Note: the PDK is modified. The flow below ran on IHP SG13G2 with a modified .lib file, in which the cells' delays, pin capacitances and power were randomly rescaled. The results are therefore not those of the original IHP SG13G2. The other PDK files (.lef, .gds, wire RC) are unchanged.

**config.mk**
```make
export PLATFORM = ihp-sg13g2
export DESIGN_NAME = priority_dec_pulse_v
export DESIGN_NICKNAME = d
export VERILOG_FILES = /design/src/rtl/priority_dec_pulse_v.sv
export SDC_FILE = /design/constraint.sdc
export NUM_CORES = 1
export LEC_CHECK = 0
export ABC_AREA = 0
export BUFFER_PORTS_ARGS = -buffer_cell sg13g2_buf_2
export CAP_MARGIN = 40
export CORE_AREA = 20 20 83 86
export DETAILED_ROUTE_END_ITERATION = 10
export DIE_AREA = 0 0 103 106
export LIB_FILES = /design/modified/sg13g2_stdcell_typ_1p20V_25C.lib
export PLACE_DENSITY_LB_ADDON = 0.25
export SYNTH_ARGS = -nofsm -noshare
export SYNTH_HDL_FRONTEND = slang
export SYNTH_SLANG_ARGS = --single-unit
```
**constraint.sdc**
```tcl
create_clock -name i_clk -period 3.8 [get_ports i_clk]
set_clock_uncertainty 0.2 [all_clocks]
set_input_delay 0.95 -clock i_clk [delete_from_list [all_inputs] [get_ports i_clk]]
set_output_delay 0.95 -clock i_clk [all_outputs]
set_load 0.05 [all_outputs]
```
**src/rtl/priority_dec_pulse_v.sv**
```systemverilog
`default_nettype none
// ---------------------------------------------------------------------------
// priority_dec_pulse_v: decodes a binary line code to a one-hot select and
// drives it for HOLD_CYCLES, with a one-entry pending slot.  Rev 1.0
// ---------------------------------------------------------------------------
module priority_dec_pulse_v #(
  parameter int CODE_W      = 2,
  parameter int HOLD_CYCLES = 4,
  parameter int GAP_CYCLES  = 1
) (
  input  logic                     i_clk,
  input  logic                     i_rst_n,
  input  logic [CODE_W-1:0]        i_code,
  input  logic                     i_valid,
  output logic                     o_ready,
  input  logic                     i_abort,
  output logic [(2**CODE_W)-1:0]   o_onehot,
  output logic                     o_active,
  output logic [CODE_W-1:0]        o_code_q,
  output logic                     o_done
);

  localparam int ONEHOT_W = 2**CODE_W;
  localparam int MAX_CNT  = (HOLD_CYCLES > GAP_CYCLES) ? HOLD_CYCLES : GAP_CYCLES;
  localparam int CNT_W    = $clog2(MAX_CNT + 1);
  localparam logic [CNT_W-1:0] HOLD_LOAD = CNT_W'(HOLD_CYCLES - 1);
  localparam logic [CNT_W-1:0] GAP_LOAD  = CNT_W'((GAP_CYCLES > 0) ? GAP_CYCLES - 1 : 0);

  typedef enum logic [1:0] {
    ST_IDLE = 2'd0,
    ST_HOLD = 2'd1,
    ST_GAP  = 2'd2
  } state_e;

  state_e                state_q, state_d;
  logic [CNT_W-1:0]      cnt_q, cnt_d;
  logic [ONEHOT_W-1:0]   onehot_q, onehot_d;
  logic [CODE_W-1:0]     code_q, code_d;
  logic                  pend_valid_q, pend_valid_d;
  logic [CODE_W-1:0]     pend_code_q, pend_code_d;

  logic                  w_xfer;
  logic                  w_nxt_v;
  logic [CODE_W-1:0]     w_nxt_code;

  function automatic logic [ONEHOT_W-1:0] decode(input logic [CODE_W-1:0] c);
    logic [ONEHOT_W-1:0] r;
    r    = '0;
    r[c] = 1'b1;
    return r;
  endfunction

  assign o_ready  = i_rst_n & ~pend_valid_q & ~i_abort;
  assign w_xfer   = i_valid & o_ready;
  // A code accepted on the consuming edge is forwarded as if it were pending,
  // so IDLE is never entered with an entry outstanding.
  assign w_nxt_v    = pend_valid_q | w_xfer;
  assign w_nxt_code = pend_valid_q ? pend_code_q : i_code;

  assign o_onehot = onehot_q;
  assign o_active = (state_q == ST_HOLD);
  assign o_code_q = code_q;
  assign o_done   = (state_q == ST_HOLD) & (cnt_q == '0) & ~i_abort;

  always_comb begin
    state_d      = state_q;
    cnt_d        = cnt_q;
    onehot_d     = onehot_q;
    code_d       = code_q;
    pend_valid_d = pend_valid_q;
    pend_code_d  = pend_code_q;

    if (i_abort) begin
      state_d      = ST_IDLE;
      cnt_d        = '0;
      onehot_d     = '0;
      pend_valid_d = 1'b0;
    end else begin
      case (state_q)
        ST_IDLE: begin
          if (w_xfer) begin
            state_d  = ST_HOLD;
            cnt_d    = HOLD_LOAD;
            onehot_d = decode(i_code);
            code_d   = i_code;
          end
        end
        ST_HOLD: begin
          if (cnt_q == '0) begin
            if (GAP_CYCLES > 0) begin
              state_d      = ST_GAP;
              cnt_d        = GAP_LOAD;
              onehot_d     = '0;
              pend_valid_d = w_nxt_v;
              pend_code_d  = w_nxt_code;
            end else if (w_nxt_v) begin
              state_d      = ST_HOLD;
              cnt_d        = HOLD_LOAD;
              onehot_d     = decode(w_nxt_code);
              code_d       = w_nxt_code;
              pend_valid_d = 1'b0;
            end else begin
              state_d  = ST_IDLE;
              onehot_d = '0;
            end
          end else begin
            cnt_d = cnt_q - CNT_W'(1);
            if (w_xfer) begin
              pend_valid_d = 1'b1;
              pend_code_d  = i_code;
            end
          end
        end
        ST_GAP: begin
          if (cnt_q == '0) begin
            if (w_nxt_v) begin
              state_d      = ST_HOLD;
              cnt_d        = HOLD_LOAD;
              onehot_d     = decode(w_nxt_code);
              code_d       = w_nxt_code;
              pend_valid_d = 1'b0;
            end else begin
              state_d = ST_IDLE;
            end
          end else begin
            cnt_d = cnt_q - CNT_W'(1);
            if (w_xfer) begin
              pend_valid_d = 1'b1;
              pend_code_d  = i_code;
            end
          end
        end
        default: begin
          state_d      = ST_IDLE;
          cnt_d        = '0;
          onehot_d     = '0;
          pend_valid_d = 1'b0;
        end
      endcase
    end
  end

  always_ff @(posedge i_clk or negedge i_rst_n) begin
    if (!i_rst_n) begin
      state_q      <= ST_IDLE;
      cnt_q        <= '0;
      onehot_q     <= '0;
      code_q       <= '0;
      pend_valid_q <= 1'b0;
      pend_code_q  <= '0;
    end else begin
      state_q      <= state_d;
      cnt_q        <= cnt_d;
      onehot_q     <= onehot_d;
      code_q       <= code_d;
      pend_valid_q <= pend_valid_d;
      pend_code_q  <= pend_code_d;
    end
  end

endmodule
`default_nettype wire

```
**ihp-sg13g2_excerpts/config.mk**
```make
# From ihp-sg13g2/config.mk (excerpt)
# A value set with ?= is a default, which the design's own settings replace.
export DONT_USE_CELLS += \
sg13g2_lgcp_1 \
sg13g2_sighold \
sg13g2_slgcp_1 \
sg13g2_dfrbp_2
export IO_PLACER_V ?= Metal2
export IO_PLACER_H ?= Metal3
export MIN_ROUTING_LAYER    ?= Metal2
export MAX_ROUTING_LAYER    ?= Metal5
```
**ihp-sg13g2_excerpts/tech.lef**
```lef
# From ihp-sg13g2/lef/sg13g2_tech.lef (excerpt)
LAYER Metal1
  TYPE ROUTING ;
  DIRECTION HORIZONTAL ;
  PITCH 0.42 ;
  WIDTH 0.16 ;
END Metal1
LAYER Metal2
  TYPE ROUTING ;
  DIRECTION VERTICAL ;
  PITCH 0.48 ;
  WIDTH 0.20 ;
END Metal2
LAYER Metal3
  TYPE ROUTING ;
  DIRECTION HORIZONTAL ;
  PITCH 0.42 ;
  WIDTH 0.20 ;
END Metal3
LAYER Metal4
  TYPE ROUTING ;
  DIRECTION VERTICAL ;
  PITCH 0.48 ;
  WIDTH 0.20 ;
END Metal4
LAYER Metal5
  TYPE ROUTING ;
  DIRECTION HORIZONTAL ;
  PITCH 0.42 ;
  WIDTH 0.20 ;
END Metal5
# From ihp-sg13g2/lef/sg13g2_stdcell.lef (excerpt)
SITE CoreSite
  CLASS CORE ;
  SIZE 0.48 BY 3.78 ;
END CoreSite
```
**ihp-sg13g2_excerpts/setRC.tcl**
```tcl
# From ihp-sg13g2/setRC.tcl (excerpt)
# kohm/um and pF/um, for estimates until the routed wires are extracted.
set_layer_rc -layer Metal2 -resistance 2.53519E-03 -capacitance 1.69121E-04
set_layer_rc -layer Metal3 -resistance 1.54329E-03 -capacitance 1.82832E-04
set_layer_rc -layer Metal4 -resistance 6.31424E-04 -capacitance 1.66454E-04
set_layer_rc -layer Metal5 -resistance 6.84051E-04 -capacitance 8.57431E-05
set_wire_rc -signal -resistance 2.07259E-03 -capacitance 1.73072E-04
set_wire_rc -clock -resistance 2.48603E-03 -capacitance 1.44812E-04
```
**ihp-sg13g2_excerpts/modified/cells.lib**
```liberty
/* modified .lib: these are not the original PDK's values */
/* An excerpt, not the whole library; the values are the modified ones that the flow read. Cells:
   for some kinds of gate, the type with the most instances after synthesis of run 1. It also covers
   part of the worst setup path after layout of run 1. Delay tables are given for some arcs of that
   path, cut to the rows and columns near its slews and loads. The other tables are samples, cut to
   their first index points. Everything else is left out. */
/* /design/modified/sg13g2_stdcell_typ_1p20V_25C.lib (modified) */
library (sg13g2_stdcell_typ_1p20V_25C) {
  delay_model : table_lookup;
  capacitive_load_unit (1,pf);
  leakage_power_unit : "1pW";
  time_unit : "1ns";
  voltage_unit : "1V";
  nom_voltage : 1.2;
  power_lut_template (POWER_7x7ds1) {
    variable_1 : input_transition_time;
    variable_2 : total_output_net_capacitance;
  }
  lu_table_template (TIMING_DELAY_7x7ds1) {
    variable_1 : input_net_transition;
    variable_2 : total_output_net_capacitance;
  }
  power_lut_template (passive_POWER_7x1ds1) {
    variable_1 : input_transition_time;
  }
  cell (sg13g2_a21oi_1) {
    area : 9.072;
    cell_leakage_power : 170.571;
    pin (Y) {
      direction : "output";
      function : "!((A1*A2)+B1)";
      timing () {
        related_pin : "A1";
        timing_sense : negative_unate;
        timing_type : combinational;
        cell_rise (TIMING_DELAY_7x7ds1) {
          index_1 ("0.0186, 0.0966, 0.174");
          index_2 ("0.001, 0.0234, 0.039");
          values ( \
            "0.0839693, 0.319878, 0.481037", \
            "0.13004, 0.37798, 0.539898", \
            "0.155259, 0.426829, 0.590807" \
          );
        }
      }
      internal_power () {
        related_pin : "B1";
        rise_power (POWER_7x7ds1) {
          index_1 ("0.0186, 0.0966, 0.174");
          index_2 ("0.001, 0.0234");
          values ( \
            "0.00266778, 0.00320006", \
            "0.00259707, 0.00290401", \
            "0.00278027, 0.00281295" \
          );
        }
      }
    }
    pin (A1) {
      direction : "input";
      capacitance : 0.00325503;
    }
    pin (A2) {
      direction : "input";
      capacitance : 0.00329345;
    }
    pin (B1) {
      direction : "input";
      capacitance : 0.00310855;
    }
  }
  cell (sg13g2_and2_1) {
    area : 9.072;
    pin (X) {
      direction : "output";
      function : "(A*B)";
      timing () {
        related_pin : "B";
        timing_sense : positive_unate;
        timing_type : combinational;
        cell_rise (TIMING_DELAY_7x7ds1) {
          index_1 ("0.0186, 0.0966, 0.174");
          index_2 ("0.001, 0.0234");
          values ( \
            "0.0807854, 0.159266", \
            "0.116031, 0.195412", \
            "0.14006, 0.220807" \
          );
        }
      }
    }
    pin (A) {
      direction : "input";
      capacitance : 0.00259341;
    }
    pin (B) {
      direction : "input";
      capacitance : 0.00258684;
    }
  }
  cell (sg13g2_and3_1) {
    area : 12.7008;
    cell_leakage_power : 159.862;
    pin (X) {
      direction : "output";
      function : "(A*B*C)";
    }
    pin (A) {
      direction : "input";
      capacitance : 0.00258643;
    }
    pin (B) {
      direction : "input";
      capacitance : 0.0025647;
    }
    pin (C) {
      direction : "input";
      capacitance : 0.00257293;
    }
  }
  cell (sg13g2_buf_2) {
    area : 9.072;
    pin (X) {
      direction : "output";
      function : "A";
      timing () {
        related_pin : "A";
        timing_sense : positive_unate;
        timing_type : combinational;
        cell_rise (TIMING_DELAY_7x7ds1) {
          index_1 ("0.0186, 0.0966, 0.174");
          index_2 ("0.0468, 0.078, 0.1296");
          values ( \
            "0.200661, 0.270248, 0.38465", \
            "0.26191, 0.33142, 0.445742", \
            "0.302782, 0.372399, 0.486863" \
          );
        }
        cell_fall (TIMING_DELAY_7x7ds1) {
          index_1 ("0.0186, 0.0966, 0.174");
          index_2 ("0.001, 0.0468, 0.078");
          values ( \
            "0.0970658, 0.194883, 0.250753", \
            "0.154753, 0.254637, 0.310641", \
            "0.192679, 0.295592, 0.35184" \
          );
        }
      }
    }
    pin (A) {
      direction : "input";
      capacitance : 0.00327407;
    }
  }
  cell (sg13g2_buf_8) {
    area : 23.5872;
    cell_leakage_power : 755.032;
    pin (X) {
      direction : "output";
      function : "A";
    }
    pin (A) {
      direction : "input";
      capacitance : 0.0107072;
    }
  }
  cell (sg13g2_dfrbpq_1) {
    area : 48.9888;
    cell_leakage_power : 929.139;
    pin (Q) {
      direction : "output";
      function : "IQ";
      timing () {
        related_pin : "CLK";
        timing_sense : non_unate;
        timing_type : rising_edge;
        cell_rise (TIMING_DELAY_7x7ds1) {
          index_1 ("0.0186, 0.0966");
          index_2 ("0.001, 0.0234");
          values ( \
            "0.193827, 0.274729", \
            "0.240415, 0.32203" \
          );
        }
      }
    }
    pin (CLK) {
      direction : "input";
      capacitance : 0.00310204;
      internal_power () {
        rise_power (passive_POWER_7x1ds1) {
          index_1 ("0.0186, 0.0966");
          values ( \
            "0.0127038, 0.0122596" \
          );
        }
      }
    }
    pin (D) {
      direction : "input";
      capacitance : 0.00158997;
    }
    pin (RESET_B) {
      direction : "input";
      capacitance : 0.00569706;
    }
    ff (IQ,IQN) {
      clear : "RESET_B'";
      clocked_on : "CLK";
      next_state : "D";
    }
  }
  cell (sg13g2_inv_1) {
    area : 5.4432;
    cell_leakage_power : 62.3732;
    pin (Y) {
      direction : "output";
      function : "!(A)";
      timing () {
        related_pin : "A";
        timing_sense : negative_unate;
        timing_type : combinational;
        cell_rise (TIMING_DELAY_7x7ds1) {
          index_1 ("0.0186, 0.0966");
          index_2 ("0.001, 0.0234, 0.039");
          values ( \
            "0.0226212, 0.0933866, 0.140951", \
            "0.0438167, 0.140117, 0.189576" \
          );
        }
      }
    }
    pin (A) {
      direction : "input";
      capacitance : 0.00369901;
    }
  }
  cell (sg13g2_mux2_1) {
    area : 18.144;
    cell_leakage_power : 234.022;
    pin (X) {
      direction : "output";
      function : "(!S*A0)+(S*A1)";
      timing () {
        related_pin : "A0";
        timing_sense : positive_unate;
        timing_type : combinational;
        cell_rise (TIMING_DELAY_7x7ds1) {
          index_1 ("0.0186, 0.0966");
          index_2 ("0.001, 0.0234");
          values ( \
            "0.115088, 0.217964", \
            "0.166823, 0.270183" \
          );
        }
      }
      internal_power () {
        related_pin : "S";
        rise_power (POWER_7x7ds1) {
          index_1 ("0.0186, 0.0966");
          index_2 ("0.001, 0.0234, 0.039");
          values ( \
            "0.0109829, 0.0114434, 0.0114767", \
            "0.0108724, 0.0113095, 0.0113802" \
          );
        }
      }
    }
    pin (A0) {
      direction : "input";
      capacitance : 0.00364252;
    }
    pin (A1) {
      direction : "input";
      capacitance : 0.00377884;
    }
    pin (S) {
      direction : "input";
      capacitance : 0.00661591;
    }
  }
  cell (sg13g2_nand2_1) {
    area : 7.2576;
    cell_leakage_power : 74.746;
    pin (Y) {
      direction : "output";
      function : "!(A*B)";
      timing () {
        related_pin : "A";
        timing_sense : negative_unate;
        timing_type : combinational;
        cell_rise (TIMING_DELAY_7x7ds1) {
          index_1 ("0.0186, 0.0966");
          index_2 ("0.001, 0.0234, 0.039");
          values ( \
            "0.0231724, 0.0885975, 0.132698", \
            "0.0445797, 0.132103, 0.177777" \
          );
        }
      }
    }
    pin (A) {
      direction : "input";
      capacitance : 0.00386715;
    }
    pin (B) {
      direction : "input";
      capacitance : 0.00399068;
    }
  }
  cell (sg13g2_nor2_1) {
    area : 7.2576;
    cell_leakage_power : 85.4112;
    pin (Y) {
      direction : "output";
      function : "!(A+B)";
    }
    pin (A) {
      direction : "input";
      capacitance : 0.00377044;
    }
    pin (B) {
      direction : "input";
      capacitance : 0.00361963;
    }
  }
  cell (sg13g2_nor2_2) {
    area : 10.8864;
    pin (Y) {
      direction : "output";
      function : "!(A+B)";
      timing () {
        related_pin : "A";
        timing_sense : negative_unate;
        timing_type : combinational;
        cell_rise (TIMING_DELAY_7x7ds1) {
          index_1 ("0.0186, 0.0966, 0.174");
          index_2 ("0.001, 0.0234");
          values ( \
            "0.0539706, 0.145498", \
            "0.0859375, 0.18755", \
            "0.102189, 0.2202" \
          );
        }
      }
    }
    pin (A) {
      direction : "input";
      capacitance : 0.00719612;
    }
    pin (B) {
      direction : "input";
      capacitance : 0.00694936;
    }
  }
  cell (sg13g2_o21ai_1) {
    area : 9.072;
    cell_leakage_power : 195.026;
    pin (Y) {
      direction : "output";
      function : "!((A1+A2)*B1)";
      timing () {
        related_pin : "A1";
        timing_sense : negative_unate;
        timing_type : combinational;
        cell_rise (TIMING_DELAY_7x7ds1) {
          index_1 ("0.0186, 0.0966, 0.174");
          index_2 ("0.001, 0.0234, 0.039");
          values ( \
            "0.0721888, 0.241517, 0.357463", \
            "0.102976, 0.276515, 0.392766", \
            "0.122995, 0.306466, 0.423143" \
          );
        }
      }
    }
    pin (A1) {
      direction : "input";
      capacitance : 0.00418072;
    }
    pin (A2) {
      direction : "input";
      capacitance : 0.00414234;
    }
    pin (B1) {
      direction : "input";
      capacitance : 0.00397994;
    }
  }
  cell (sg13g2_or2_1) {
    area : 9.072;
    cell_leakage_power : 172.343;
    pin (X) {
      direction : "output";
      function : "(A+B)";
      timing () {
        related_pin : "A";
        timing_sense : positive_unate;
        timing_type : combinational;
        cell_rise (TIMING_DELAY_7x7ds1) {
          index_1 ("0.0186, 0.0966");
          index_2 ("0.001, 0.0234");
          values ( \
            "0.10146, 0.220214", \
            "0.168355, 0.28805" \
          );
        }
      }
    }
    pin (A) {
      direction : "input";
      capacitance : 0.00241938;
    }
    pin (B) {
      direction : "input";
      capacitance : 0.00225118;
    }
  }
}
```
# results with the modified .lib
# Word level (Yosys, flattened, before mapping)

Index checks and enable logic that the tools add are counted.

Add/sub/neg operators: 1
Order comparisons: 4
Equality and inequality tests: 12
Mux-type cells: 37
Bitwise logic cells: 8
Reductions and logical operators: 12

Operators with widths:

| kind                                                                  | count |
|---|---|
| 2-bit two-way mux                                                     | 11 |
| 4-bit two-way mux                                                     | 5 |
| 3-bit two-way mux                                                     | 5 |
| 4-bit one-hot mux with 3 select lines                                 | 1 |
| 2-bit != test, second input constant                                  | 5 |
| 3-bit != test, second input constant                                  | 3 |
| 3-bit one-hot mux with 3 select lines                                 | 1 |
| 1-bit two-way mux                                                     | 8 |
| 2-bit one-hot mux with 2 select lines                                 | 2 |
| 2-bit by 3-bit < comparator with 1-bit output, second input constant  | 2 |
| 2-bit one-hot mux with 3 select lines                                 | 1 |
| 3-bit AND reduction                                                   | 2 |
| 1-bit bitwise AND                                                     | 5 |
| 5-bit AND reduction                                                   | 1 |
| 1-bit demux with 2-bit select                                         | 2 |
| 2-bit by 1-bit >= comparator with 1-bit output, second input constant | 2 |
| 4-bit != test, second input constant                                  | 1 |
| 2-bit AND reduction                                                   | 2 |
| 4-bit AND reduction                                                   | 1 |
| 2-bit nonzero test                                                    | 2 |
| 3-bit zero test                                                       | 1 |
| 3-bit by 2-bit != test with 1-bit output, second input constant       | 1 |
| 1-bit one-hot mux with 3 select lines                                 | 1 |
| 3-bit by 1-bit subtractor with 3-bit output, second input constant    | 1 |
| 6 further kinds                                                       | 8 |

Register bits: 14
Bits of input ports: 6
Word-level logic and storage cells: 80

# Logic depth before layout (Yosys ltp)

Gate-level depths: netlist of run 1.

Depth in word-level cells: 9
Mapped depth: 7

# Least setup slack after synthesis of run 1

OpenSTA, ideal clock, no wires.

Path kind: input port to output port
Start point: in i_abort
End point: out o_done
Arrival time: 1.637 ns
Data required time: 2.650 ns
Path slack: 1.013 ns
Cell stages on the path: 1
Buffers on the path: 0
Path through: nor3_1

Cells in the longest elaborated chain, start to end: 2

Ends and longest elaborated chain:

| what                     | RTL line | RTL |
|---|---|---|
| start, declared          | 16       | `input logic i_abort,` |
| 1-bit inverter (no line) | --       |  |
| 1-bit bitwise AND        | 63       | `assign o_done = (state_q == ST_HOLD) & (cnt_q == '0) & ~i_abort;` |
| end, declared            | 20       | `output logic o_done` |

No other way between the ends.

# Final worst setup path of run 1

Start point: in i_abort
End point: out o_ready

Cells in the longest elaborated chain, start to end: 2

Ends and longest elaborated chain:

| what                     | RTL line | RTL |
|---|---|---|
| 1-bit inverter (no line) | --       |  |
| 1-bit bitwise AND        | 53       | `assign o_ready = i_rst_n & ~pend_valid_q & ~i_abort;` |
| end, declared            | 15       | `output logic o_ready,` |

No other way between the ends.

# The excerpt's cells in the synthesized netlist of run 1

Instances and area:

| cell type                     | count | area (µm²) |
|---|---|---|
| dfrbpq_1                      | 14    | 685.8 |
| a21oi_1                       | 10    | 90.7 |
| mux2_1                        | 9     | 163.3 |
| nand2_1                       | 8     | 58.1 |
| o21ai_1                       | 7     | 63.5 |
| inv_1                         | 6     | 32.7 |
| nor2_1                        | 4     | 29.0 |
| or2_1                         | 3     | 27.2 |
| buf_8                         | 2     | 47.2 |
| nor2_2                        | 2     | 21.8 |
| and3_1                        | 1     | 12.7 |
| and2_1                        | 1     | 9.1 |
| buf_2                         | 1     | 9.1 |
| types not in the excerpt (12) | 31    | 328.3 |
| total                         | 99    | 1578.4 |

# Slew, load and delay along the final worst setup path of run 1

With extracted wires. A load is pins plus wire; the timer also models wire resistance, so a delay can differ from the table's value at that load.

Path kind: input port to output port
Input arrival: 0.9500 ns

Arcs:

| cell type | arc    | edge in and out | input wire delay (ns) | input slew (ns) | fanout | load capacitance (pF) | cell delay (ns) |
|---|---|---|---|---|---|---|---|
| buf_2     | A to X | fall to fall    | 0.0001                | 0.0001          | 6      | 0.0297                | 0.1442 |
| nor2_2    | A to Y | fall to rise    | 0.0002                | 0.0904          | 3      | 0.0117                | 0.1315 |
| and2_1    | B to X | rise to rise    | 0.0001                | 0.1095          | 2      | 0.0106                | 0.1540 |
| buf_2     | A to X | rise to rise    | 0.0001                | 0.0632          | 1      | 0.0534                | 0.2500 |

Arrival time: 1.6310 ns
Data required time: 2.6500 ns
Path slack: 1.0190 ns

# results with the modified .lib
==> results of run 1 <==
metal layers:
metal / share of wire (%) / up-vias / GRT usage [%]
Metal5: 0 / - / 0
Metal2: 49 / 359 / 9.10
Metal4: 0.93 / 0 / 0
Metal3: 50 / 8 / 6.55
Metal1: - / 399 / -
power groups by stage:
| stage | Clock [mW] | Combinational (mW) | Sequential, mW |
|---|---|---|---|
| 2_1_floorplan | 0 | 0.0548 | 0.300 |
| 3_3_place_gp | 0 | 0.0910 | 0.286 |
| 3_5_place_dp | 0 | 0.0920 | 0.286 |
| 4_1_cts | 0.0453 | 0.0921 | 0.279 |
| 5_1_grt | 0.0508 | 0.0993 | 0.282 |
| 6_report | 0.0430 | 0.0916 | 0.279 |
how the worst max path moves through the flow:
stage	slack, ns	from	cells after the start	end
3_5_place_dp	1.03	i_abort	4	o_ready
5_1_grt	0.96	cnt_q[0]$_DFFE_PN0P_	3	o_done
2_1_floorplan	1.01	i_abort	1	o_done
6_report	1.02	i_abort	4	o_ready
4_1_cts	1.03	i_abort	4	o_ready
3_3_place_gp	1.05	i_abort	4	o_ready
state kept, by name, indices dropped and copies added, names as in the netlist:
signal	flops
pend_code_q	2
o_onehot	4
state_q	2
o_code_q	2
cnt_q	3
pend_valid_q	1
cell usage after synthesis:
| master | n | area share (%) |
|---|---|---|
| buf_1 | 2 | 0.92 |
| nand4_1 | 2 | 1.4 |
| nand2_1 | 8 | 3.7 |
| and2_1 | 1 | 0.57 |
| buf_2 | 1 | 0.57 |
| and3_2 | 1 | 0.80 |
| and3_1 | 1 | 0.80 |
| nor2b_1 | 2 | 1.1 |
| nor3_1 | 2 | 1.1 |
| or3_1 | 2 | 1.6 |
| nand2b_1 | 5 | 2.9 |
| nor2_2 | 2 | 1.4 |
| nand3_1 | 5 | 2.9 |
| buf_8 | 2 | 3.0 |
| dfrbpq_1 | 14 | 43 |
| a21oi_1 | 10 | 5.7 |
| or2_1 | 3 | 1.7 |
| a221oi_1 | 3 | 2.8 |
| nand3b_1 | 3 | 2.4 |
| a22oi_1 | 3 | 2.1 |
| o21ai_1 | 7 | 4.0 |
| inv_1 | 6 | 2.1 |
| nor2_1 | 4 | 1.8 |
| mux2_1 | 9 | 10 |
| a21o_1 | 1 | 0.80 |
kinds of logic (layout without fill, tap and decap cells):
group           after synthesis  after routing  synth area share (%)
simple gates                 41             41                  24.3
mux                           9              9                  10.3
compound gates               24             24                  15.4
flops                        14             14                  43.5
buf+inv                      11             30                  6.55
layout by cell type (no fill, tap or decap), types with 4 or more instances in the layout:
cell type  instances
buf_2             17
dfrbpq_1          14
a21oi_1           10
mux2_1             9
nand2_1            8
o21ai_1            7
buf_1              7
inv_1              6
nand2b_1           5
nand3_1            5
nor2_1             4
through the flow:
stage / util [%] / std cells / hold WS [ns]
final: 45.4 / 118 / 0.226
after global routing: 45.4 / 118 / 0.248
after floorplan: - / 99 / 0.171
after CTS: 45.4 / 118 / 0.235
after global placement: 44.7 / 115 / 0.191
after detailed placement: 44.7 / 115 / 0.196
worst max-delay path, cell delays in order:
cell	delay [ns]
buf_2	0.14
nor2_2	0.13
and2_1	0.15
buf_2	0.25
final cells by class:
class / instances / share of cell area [%]
Multi-Input combinational cell: 74 / 46.1
Clock buffer: 3 / 1.59
Timing Repair Buffer: 21 / 10.4
Inverter: 6 / 1.91
Sequential cell: 14 / 40.0
==> flow_metrics.tcl, run 1 <==
set metrics [dict create \
    status "complete, no violations" \
    internal_power_uw 308 \
    tightest_slew_ns 0.461 \
    wl_metal3_um 1400 \
    place_ws_ns 1.03 \
    grt_pass1_wl_um 4560 \
    path_max_fanout 6 \
    cp-start-kind "primary input" \
    die_area_um2 10900 \
    min_path_cells 1 \
    yosysSeqAreaShare_pct 43.5 \
    pwr-share-clk_pct 10.4 \
    clock_path_buffers 2 \
    comb_power_share_pct 22.1 \
    multi_input_area_um2 789 \
    die_h_um 106 \
    drc 0 \
    fanout_violations 0 \
    fin_ws_ns 1.02 \
    antenna_found_initial 0 \
    cts_resized 0 \
    clock-sinks 14 \
    postCtsSetupRepairBufs 0 \
    htreeDepth 1 \
    drv_slew 0 \
    cts_tree "done" \
    placed_area_um2 1690 \
    min-delay-start "cnt_q[2]$_DFFE_PN0P_" \
    finalHoldViolCount 0 \
    diodes 0 \
    num_vias 766 \
    post_route_cells_drive_above_1_share_pct 16.9 \
    post_drt_wl_per_cell_um 23.7 \
    path_clk_slew_ns 0.13 \
    grt_max_degree 9 \
    cp_data_required_time_ns 2.65 \
    fmax_ghz 0.360 \
    syn_nets 105 \
    power_frac_seq_pct 67.5 \
    gp_congestion 0.510 \
    cts_made_buffers 3 \
    period_share_pct 73.2 \
    pwr_density_cell_nw_per_um2 242 \
    pin_count 15 \
    syn_area_um2 1580 \
    vdd_drop_max_mv 1.15 \
    die_w_um 103 \
    grt.total_usage_pct 3.82 \
    cts_root_buf "buf_2" \
    yosys.cell_types.count 25 \
    period_minus_slack_ns 2.78 \
    ant_nets 0 \
    num-fill-cells 235 \
    p_switching_uw 106 \
    ff2ff_setup_slack_ns 1.72 \
    finalSetupViolCount 0 \
    gr-total-overflow 0 \
    r2r-start "cnt_q[0]$_DFFE_PN0P_" \
    cts_hold_buf 0 \
    routed-wl-metal4_um 26 \
    core_um2 3770 \
    fin_tns_setup_ns 0 \
    max_slew_margin_pct 81.6 \
    swShare_pct 25.5 \
    stdcell_area_um2 1710 \
    syn_area_per_cell_um2 15.9 \
    synthCells 99 \
    seq_area_um2 686 \
    initial_core_util_pct 41.8 \
    dpl.hpwl_um 2230 \
    worst_ep_arrival_time_ns 1.63 \
    wl_metal2_um 1370 \
    wl_um 2790 \
    num_rows 16 \
    r2r-end "pend_code_q[1]$_DFFE_PN0P_" \
    n_tap_cell 0 \
    critPathKind "primary input to output pin" \
    power.total_uw 414 \
    first_iter_violations 35 \
    ff2ff_path_depth 5 \
    rsz0062_at_grt "no" \
    grt_pass1_vias 750 \
    insertion_delay_ns 0.31 \
    hp-class "flop to flop" \
    synth.ff_latch_count 14 \
    yosysWarnings 1 \
    first_pass_iters 4 \
    avgViaCountPerCell 6.49 \
    power.leakage_nw 156 \
    syn_to_final_growth_pct 8.51 \
    portBuffers 14 \
    hold_end "cnt_q[2]$_DFFE_PN0P_" \
    end_kind "output pin" \
    maxCapViolCount 0 \
    fin_nets 126 \
]
No activity file was read; power rests on OpenSTA's default activity.
==> run 2: changes to the inputs <==
==> constraint.sdc (replaced) <==
create_clock -name i_clk -period 2.6 [get_ports i_clk]
set_clock_uncertainty 0.2 [all_clocks]
set_input_delay 0.65 -clock i_clk [delete_from_list [all_inputs] [get_ports i_clk]]
set_output_delay 0.65 -clock i_clk [all_outputs]
set_load 0.05 [all_outputs]
# results with the modified .lib
==> run 2 against run 1 <==
Flip-flop and latch count unchanged. First-iteration DRC count up 74%. Combinational power grew 44%. Sequential share of layout area stayed put. Register-to-register slack worse by 1.2 ns. Global-route usage about the same. Clock power up 46%. Critical path depth fell by 1. Via count is 1.7% lower. Non-clock buffer count is the same. Worst setup slack got worse by 0.83 ns. Count of clock-buffer cells in the layout stayed put. Largest cell class unchanged. Largest power group unchanged.
==> flow_metrics.tcl, run 2 (synthesized netlist as in run 1, its figures left out) <==
set metrics [dict create \
    critPathKind "flop to output pin" \
    largest_reg_flops 4 \
    fin_nets 126 \
    layout_commonest_cell "buf_2" \
    power_frac_seq_pct 67.7 \
    rsz0062_at_grt "no" \
    finalHoldViolCount 0 \
    busiest_layer "Metal2" \
    swShare_pct 25.5 \
    wl_um 2680 \
    layout_common_cells "buf_2, dfrbpq_1, a21oi_1, mux2_1, nand2_1" \
    postCtsSetupRepairBufs 0 \
    worst_ep_arrival_time_ns 1.56 \
    cts_root_buf "buf_2" \
    p_switching_uw 154 \
    status "complete, no violations" \
    ff2ff_setup_slack_ns 0.54 \
    ff2ff_path_depth 5 \
    period_minus_slack_ns 2.41 \
    n_tap_cell 0 \
    metal3_usage_pct 6.16 \
    cp-start-kind "flop" \
    hp-class "flop to flop" \
    pwr-share-clk_pct 10.4 \
    grt.total_usage_pct 3.78 \
    cp_cell_sequence "or3_1 -> nor3_1 -> buf_2" \
    max_slew_margin_pct 82.2 \
    antenna_found_initial 0 \
    power.leakage_nw 157 \
    grt_max_degree 8 \
    clock-sinks 14 \
    dpl.hpwl_um 2170 \
    num_vias 753 \
    r2r-start "cnt_q[0]$_DFFE_PN0P_" \
    cts_resized 0 \
    pin_count 15 \
    max_stage_delay_ns 0.46 \
    tightest_slew_ns 0.447 \
    placed_area_um2 1690 \
    post_route_cells_drive_above_1_share_pct 16.9 \
    fanout_violations 0 \
    grtUsagemetal4_pct 0 \
    fin_tns_setup_ns 0 \
    post_drt_wl_per_cell_um 22.7 \
    portBuffers 14 \
    gp_congestion 0.513 \
    path_max_fanout 6 \
    path_clk_slew_ns 0.13 \
    num_rows 16 \
    htreeDepth 1 \
    hold_end "cnt_q[2]$_DFFE_PN0P_" \
    min_path_cells 1 \
    first_pass_iters 4 \
    cts_made_buffers 3 \
    die_area_um2 10900 \
    grt_pass1_wl_um 4690 \
    avgViaCountPerCell 6.38 \
    cp_data_required_time_ns 1.75 \
    stdcell_area_um2 1710 \
    metal2_usage_pct 9.43 \
    r2r-end "pend_code_q[0]$_DFFE_PN0P_" \
    insertion_delay_ns 0.30 \
    internal_power_uw 450 \
    diodes 0 \
    core_um2 3770 \
    vdd_drop_max_mv 1.00 \
    ant_nets 0 \
    initial_core_util_pct 41.8 \
    syn_to_final_growth_pct 8.51 \
    drv_slew 0 \
    comb_power_share_pct 21.9 \
    drc 0 \
    die_w_um 103 \
    end_kind "output pin" \
    pwr_density_cell_nw_per_um2 353 \
    num-fill-cells 229 \
    die_h_um 106 \
    grt_pass1_vias 821 \
    cts_hold_buf 0 \
    first_iter_violations 61 \
    finalSetupViolCount 0 \
    worst_path_max_delay_cell "or3_1" \
    min-delay-start "cnt_q[2]$_DFFE_PN0P_" \
    clock_path_buffers 2 \
    fmax_ghz 0.415 \
    gr-total-overflow 0 \
    cts_tree "done" \
    period_share_pct 92.7 \
    maxCapViolCount 0 \
    holdWs_ns 0.228 \
]
run 2: cell counts in the layout (fill, tap and decap cells not counted):
Identical to the previous run, type by type.
run 2: final cells by class:
cell class	instances	area (um2)	area share, %
multi-input cells	74	789	46.1
inverters	6	32.7	1.91
flip-flops and latches	14	686	40.0
repair buffers	21	178	10.4
clock buffers	3	27.2	1.59
run 2: per-layer routing:
metal   share of wire (%)  vias to the layer above  wire, um
Metal1                  -                      399         -
Metal2                 50                      338      1350
Metal5                  0                        -         0
Metal4                1.5                        0        41
Metal3                 48                       16      1300
run 2: worst max-delay path, delay by kind of cell (launching register included):
family / cells / cell delay (ns)
flip-flops: 1 / 0.30
AND/OR/NAND/NOR: 2 / 0.65
buffers and inverters: 1 / 0.31
run 2: power by group through the flow:
stage                     Sequential, mW  Clock [mW]  Combinational (mW)
after global routing               0.414      0.0698               0.145
after floorplan                    0.438           0              0.0801
after CTS                          0.410      0.0638               0.134
after detailed placement           0.421           0               0.133
final                              0.409      0.0628               0.132
after global placement             0.419           0               0.133
run 2: metrics by stage:
| step | setup WS (ns) | power, mW | util, % | instances |
|---|---|---|---|---|
| 2_1_floorplan | 0.324 | 0.518 | - | 99 |
| 3_3_place_gp | 0.225 | 0.552 | 44.7 | 115 |
| 3_5_place_dp | 0.182 | 0.554 | 44.7 | 115 |
| 4_1_cts | 0.160 | 0.607 | 45.4 | 118 |
| 5_1_grt | 0.0852 | 0.630 | 45.4 | 118 |
| 6_report | 0.190 | 0.604 | 45.4 | 118 |
run 2: worst max path at each step:
| stage | from | cells after the start | endpoint | slack, ns |
|---|---|---|---|---|
| 4_1_cts | cnt_q[0]$_DFFE_PN0P_ | 3 | o_done | 0.16 |
| 3_5_place_dp | i_abort | 6 | pend_code_q[1]$_DFFE_PN0P_ | 0.18 |
| 6_report | cnt_q[0]$_DFFE_PN0P_ | 3 | o_done | 0.19 |
| 3_3_place_gp | i_abort | 6 | pend_code_q[1]$_DFFE_PN0P_ | 0.23 |
| 5_1_grt | cnt_q[0]$_DFFE_PN0P_ | 3 | o_done | 0.09 |
| 2_1_floorplan | i_abort | 5 | o_onehot[0]$_DFFE_PN0P_ | 0.32 |
==> run 3: changes to the inputs <==
==> constraint.sdc (replaced) <==
create_clock -name i_clk -period 2.6 [get_ports i_clk]
set_clock_uncertainty 0.2 [all_clocks]
set_input_delay 0.39 -clock i_clk [delete_from_list [all_inputs] [get_ports i_clk]]
set_output_delay 0.39 -clock i_clk [all_outputs]
set_load 0.05 [all_outputs]
# results with the modified .lib
==> run 3 against run 2 <==
Combinational power about the same. Non-clock buffer count unchanged. Sequential power about the same. Highest routed layer unchanged.
==> flow_metrics.tcl, run 3 (synthesized netlist as in run 1, its figures left out) <==
set metrics [dict create \
    end_kind "output pin" \
    gp_congestion 0.506 \
    routed-wl-metal4_um 15 \
    diodes 0 \
    max_slew_margin_pct 81.2 \
    r2r-start "cnt_q[0]$_DFFE_PN0P_" \
    post_route_cells_drive_above_1_share_pct 16.9 \
    grt_pass1_vias 760 \
    cts_made_buffers 3 \
    finalHoldViolCount 0 \
    dpl.hpwl_um 2200 \
    drc 0 \
    tightest_slew_ns 0.471 \
    initial_core_util_pct 41.8 \
    avgViaCountPerCell 6.27 \
    cp_data_required_time_ns 2.01 \
    critPathKind "flop to output pin" \
    gr-total-overflow 0 \
    wl_metal2_um 1360 \
    die_h_um 106 \
    ant_nets 0 \
    path_clk_slew_ns 0.12 \
    grt_pass1_wl_um 4460 \
    worst_ep_arrival_time_ns 1.54 \
    ff2ff_path_depth 5 \
    cts_root_buf "buf_2" \
    drv_slew 0 \
    core_um2 3770 \
    grt_max_degree 9 \
    cp-start-kind "flop" \
    n_tap_cell 0 \
    path_max_fanout 6 \
    hp-class "primary input to async pin" \
    num_vias 740 \
    num_rows 16 \
    power.leakage_nw 156 \
    fin_tns_setup_ns 0 \
    fanout_violations 0 \
    clock-sinks 14 \
    portBuffers 14 \
    finalSetupViolCount 0 \
    first_iter_violations 54 \
    postCtsSetupRepairBufs 0 \
    period_share_pct 81.9 \
    syn_to_final_growth_pct 8.51 \
    pin_count 15 \
    wl_metal3_um 1350 \
    grt.total_usage_pct 3.56 \
    pwr_density_cell_nw_per_um2 352 \
    cts_tree "done" \
    vdd_drop_max_mv 2.62 \
    antenna_found_initial 0 \
    fmax_ghz 0.470 \
    status "complete, no violations" \
    htreeDepth 1 \
    first_pass_iters 4 \
    cts_resized 0 \
    num-fill-cells 235 \
    layout_commonest_cell "buf_2" \
    cts_hold_buf 0 \
    wl_um 2720 \
    die_w_um 103 \
    clock_path_buffers 2 \
    maxCapViolCount 0 \
    largest_reg_flops 4 \
    post_drt_wl_per_cell_um 23.1 \
    r2r-end "pend_code_q[0]$_DFFE_PN0P_" \
    insertion_delay_ns 0.29 \
    die_area_um2 10900 \
    holdWs_ns 0.214 \
    layout_common_cells "buf_2, dfrbpq_1, a21oi_1, mux2_1, nand2_1" \
    rsz0062_at_grt "no" \
    ff2ff_setup_slack_ns 0.47 \
    fin_nets 126 \
    period_minus_slack_ns 2.13 \
]
## run 3: cell counts in the layout (fill, tap and decap cells not counted)
Identical to the previous run, type by type.
## run 3: routing by layer
metal | track usage, % | part of all wire [%]
Metal2 | 8.87 | 50
Metal3 | 5.83 | 50
Metal4 | 0 | 0.55
Metal5 | 0 | 0
## run 3: layout make-up
| cell class | count | area, um2 | area share [%] |
|---|---|---|---|
| multi-input combinational | 74 | 789 | 46.1 |
| sequential | 14 | 686 | 40.0 |
| timing repair buffer | 21 | 178 | 10.4 |
| inverter | 6 | 32.7 | 1.91 |
| clock buffer | 3 | 27.2 | 1.59 |
## run 3: critical path, cell delays in order (launching register included)
cell and delay (ns):
dfrbpq_1 0.30, or3_1 0.44, nor3_1 0.19, buf_2 0.31
## run 3: power breakdown
part / switching (mW) / internal [mW] / total [mW]
registers: 0.0249 / 0.385 / 0.410
logic: 0.0845 / 0.0482 / 0.133
clock network: 0.0421 / 0.0171 / 0.0594
total: 0.152 / 0.450 / 0.602
## run 3: how the worst max path moves through the flow
| stage | start | to | slack [ns] | cells after the start |
|---|---|---|---|---|
| after global placement | i_abort | pend_code_q[1]$_DFFE_PN0P_ | 0.50 | 6 |
| after floorplan | i_abort | o_onehot[0]$_DFFE_PN0P_ | 0.58 | 5 |
| final | cnt_q[0]$_DFFE_PN0P_ | o_done | 0.47 | 3 |
| after global routing | cnt_q[1]$_DFFE_PN0P_ | o_done | 0.34 | 3 |
| after CTS | cnt_q[0]$_DFFE_PN0P_ | o_done | 0.44 | 3 |
| after detailed placement | i_abort | pend_code_q[0]$_DFFE_PN0P_ | 0.43 | 6 |
## run 3: metrics by stage
stage | util, % | instance area, um2 | cells | worst slack (ns) | total power [mW]
3_5_place_dp | 44.7 | 1690 | 115 | 0.431 | 0.553
3_3_place_gp | 44.7 | 1690 | 115 | 0.499 | 0.552
4_1_cts | 45.4 | 1710 | 118 | 0.440 | 0.606
5_1_grt | 45.4 | 1710 | 118 | 0.338 | 0.627
6_report | 45.4 | 1710 | 118 | 0.471 | 0.602
2_1_floorplan | - | 1580 | 99 | 0.584 | 0.518
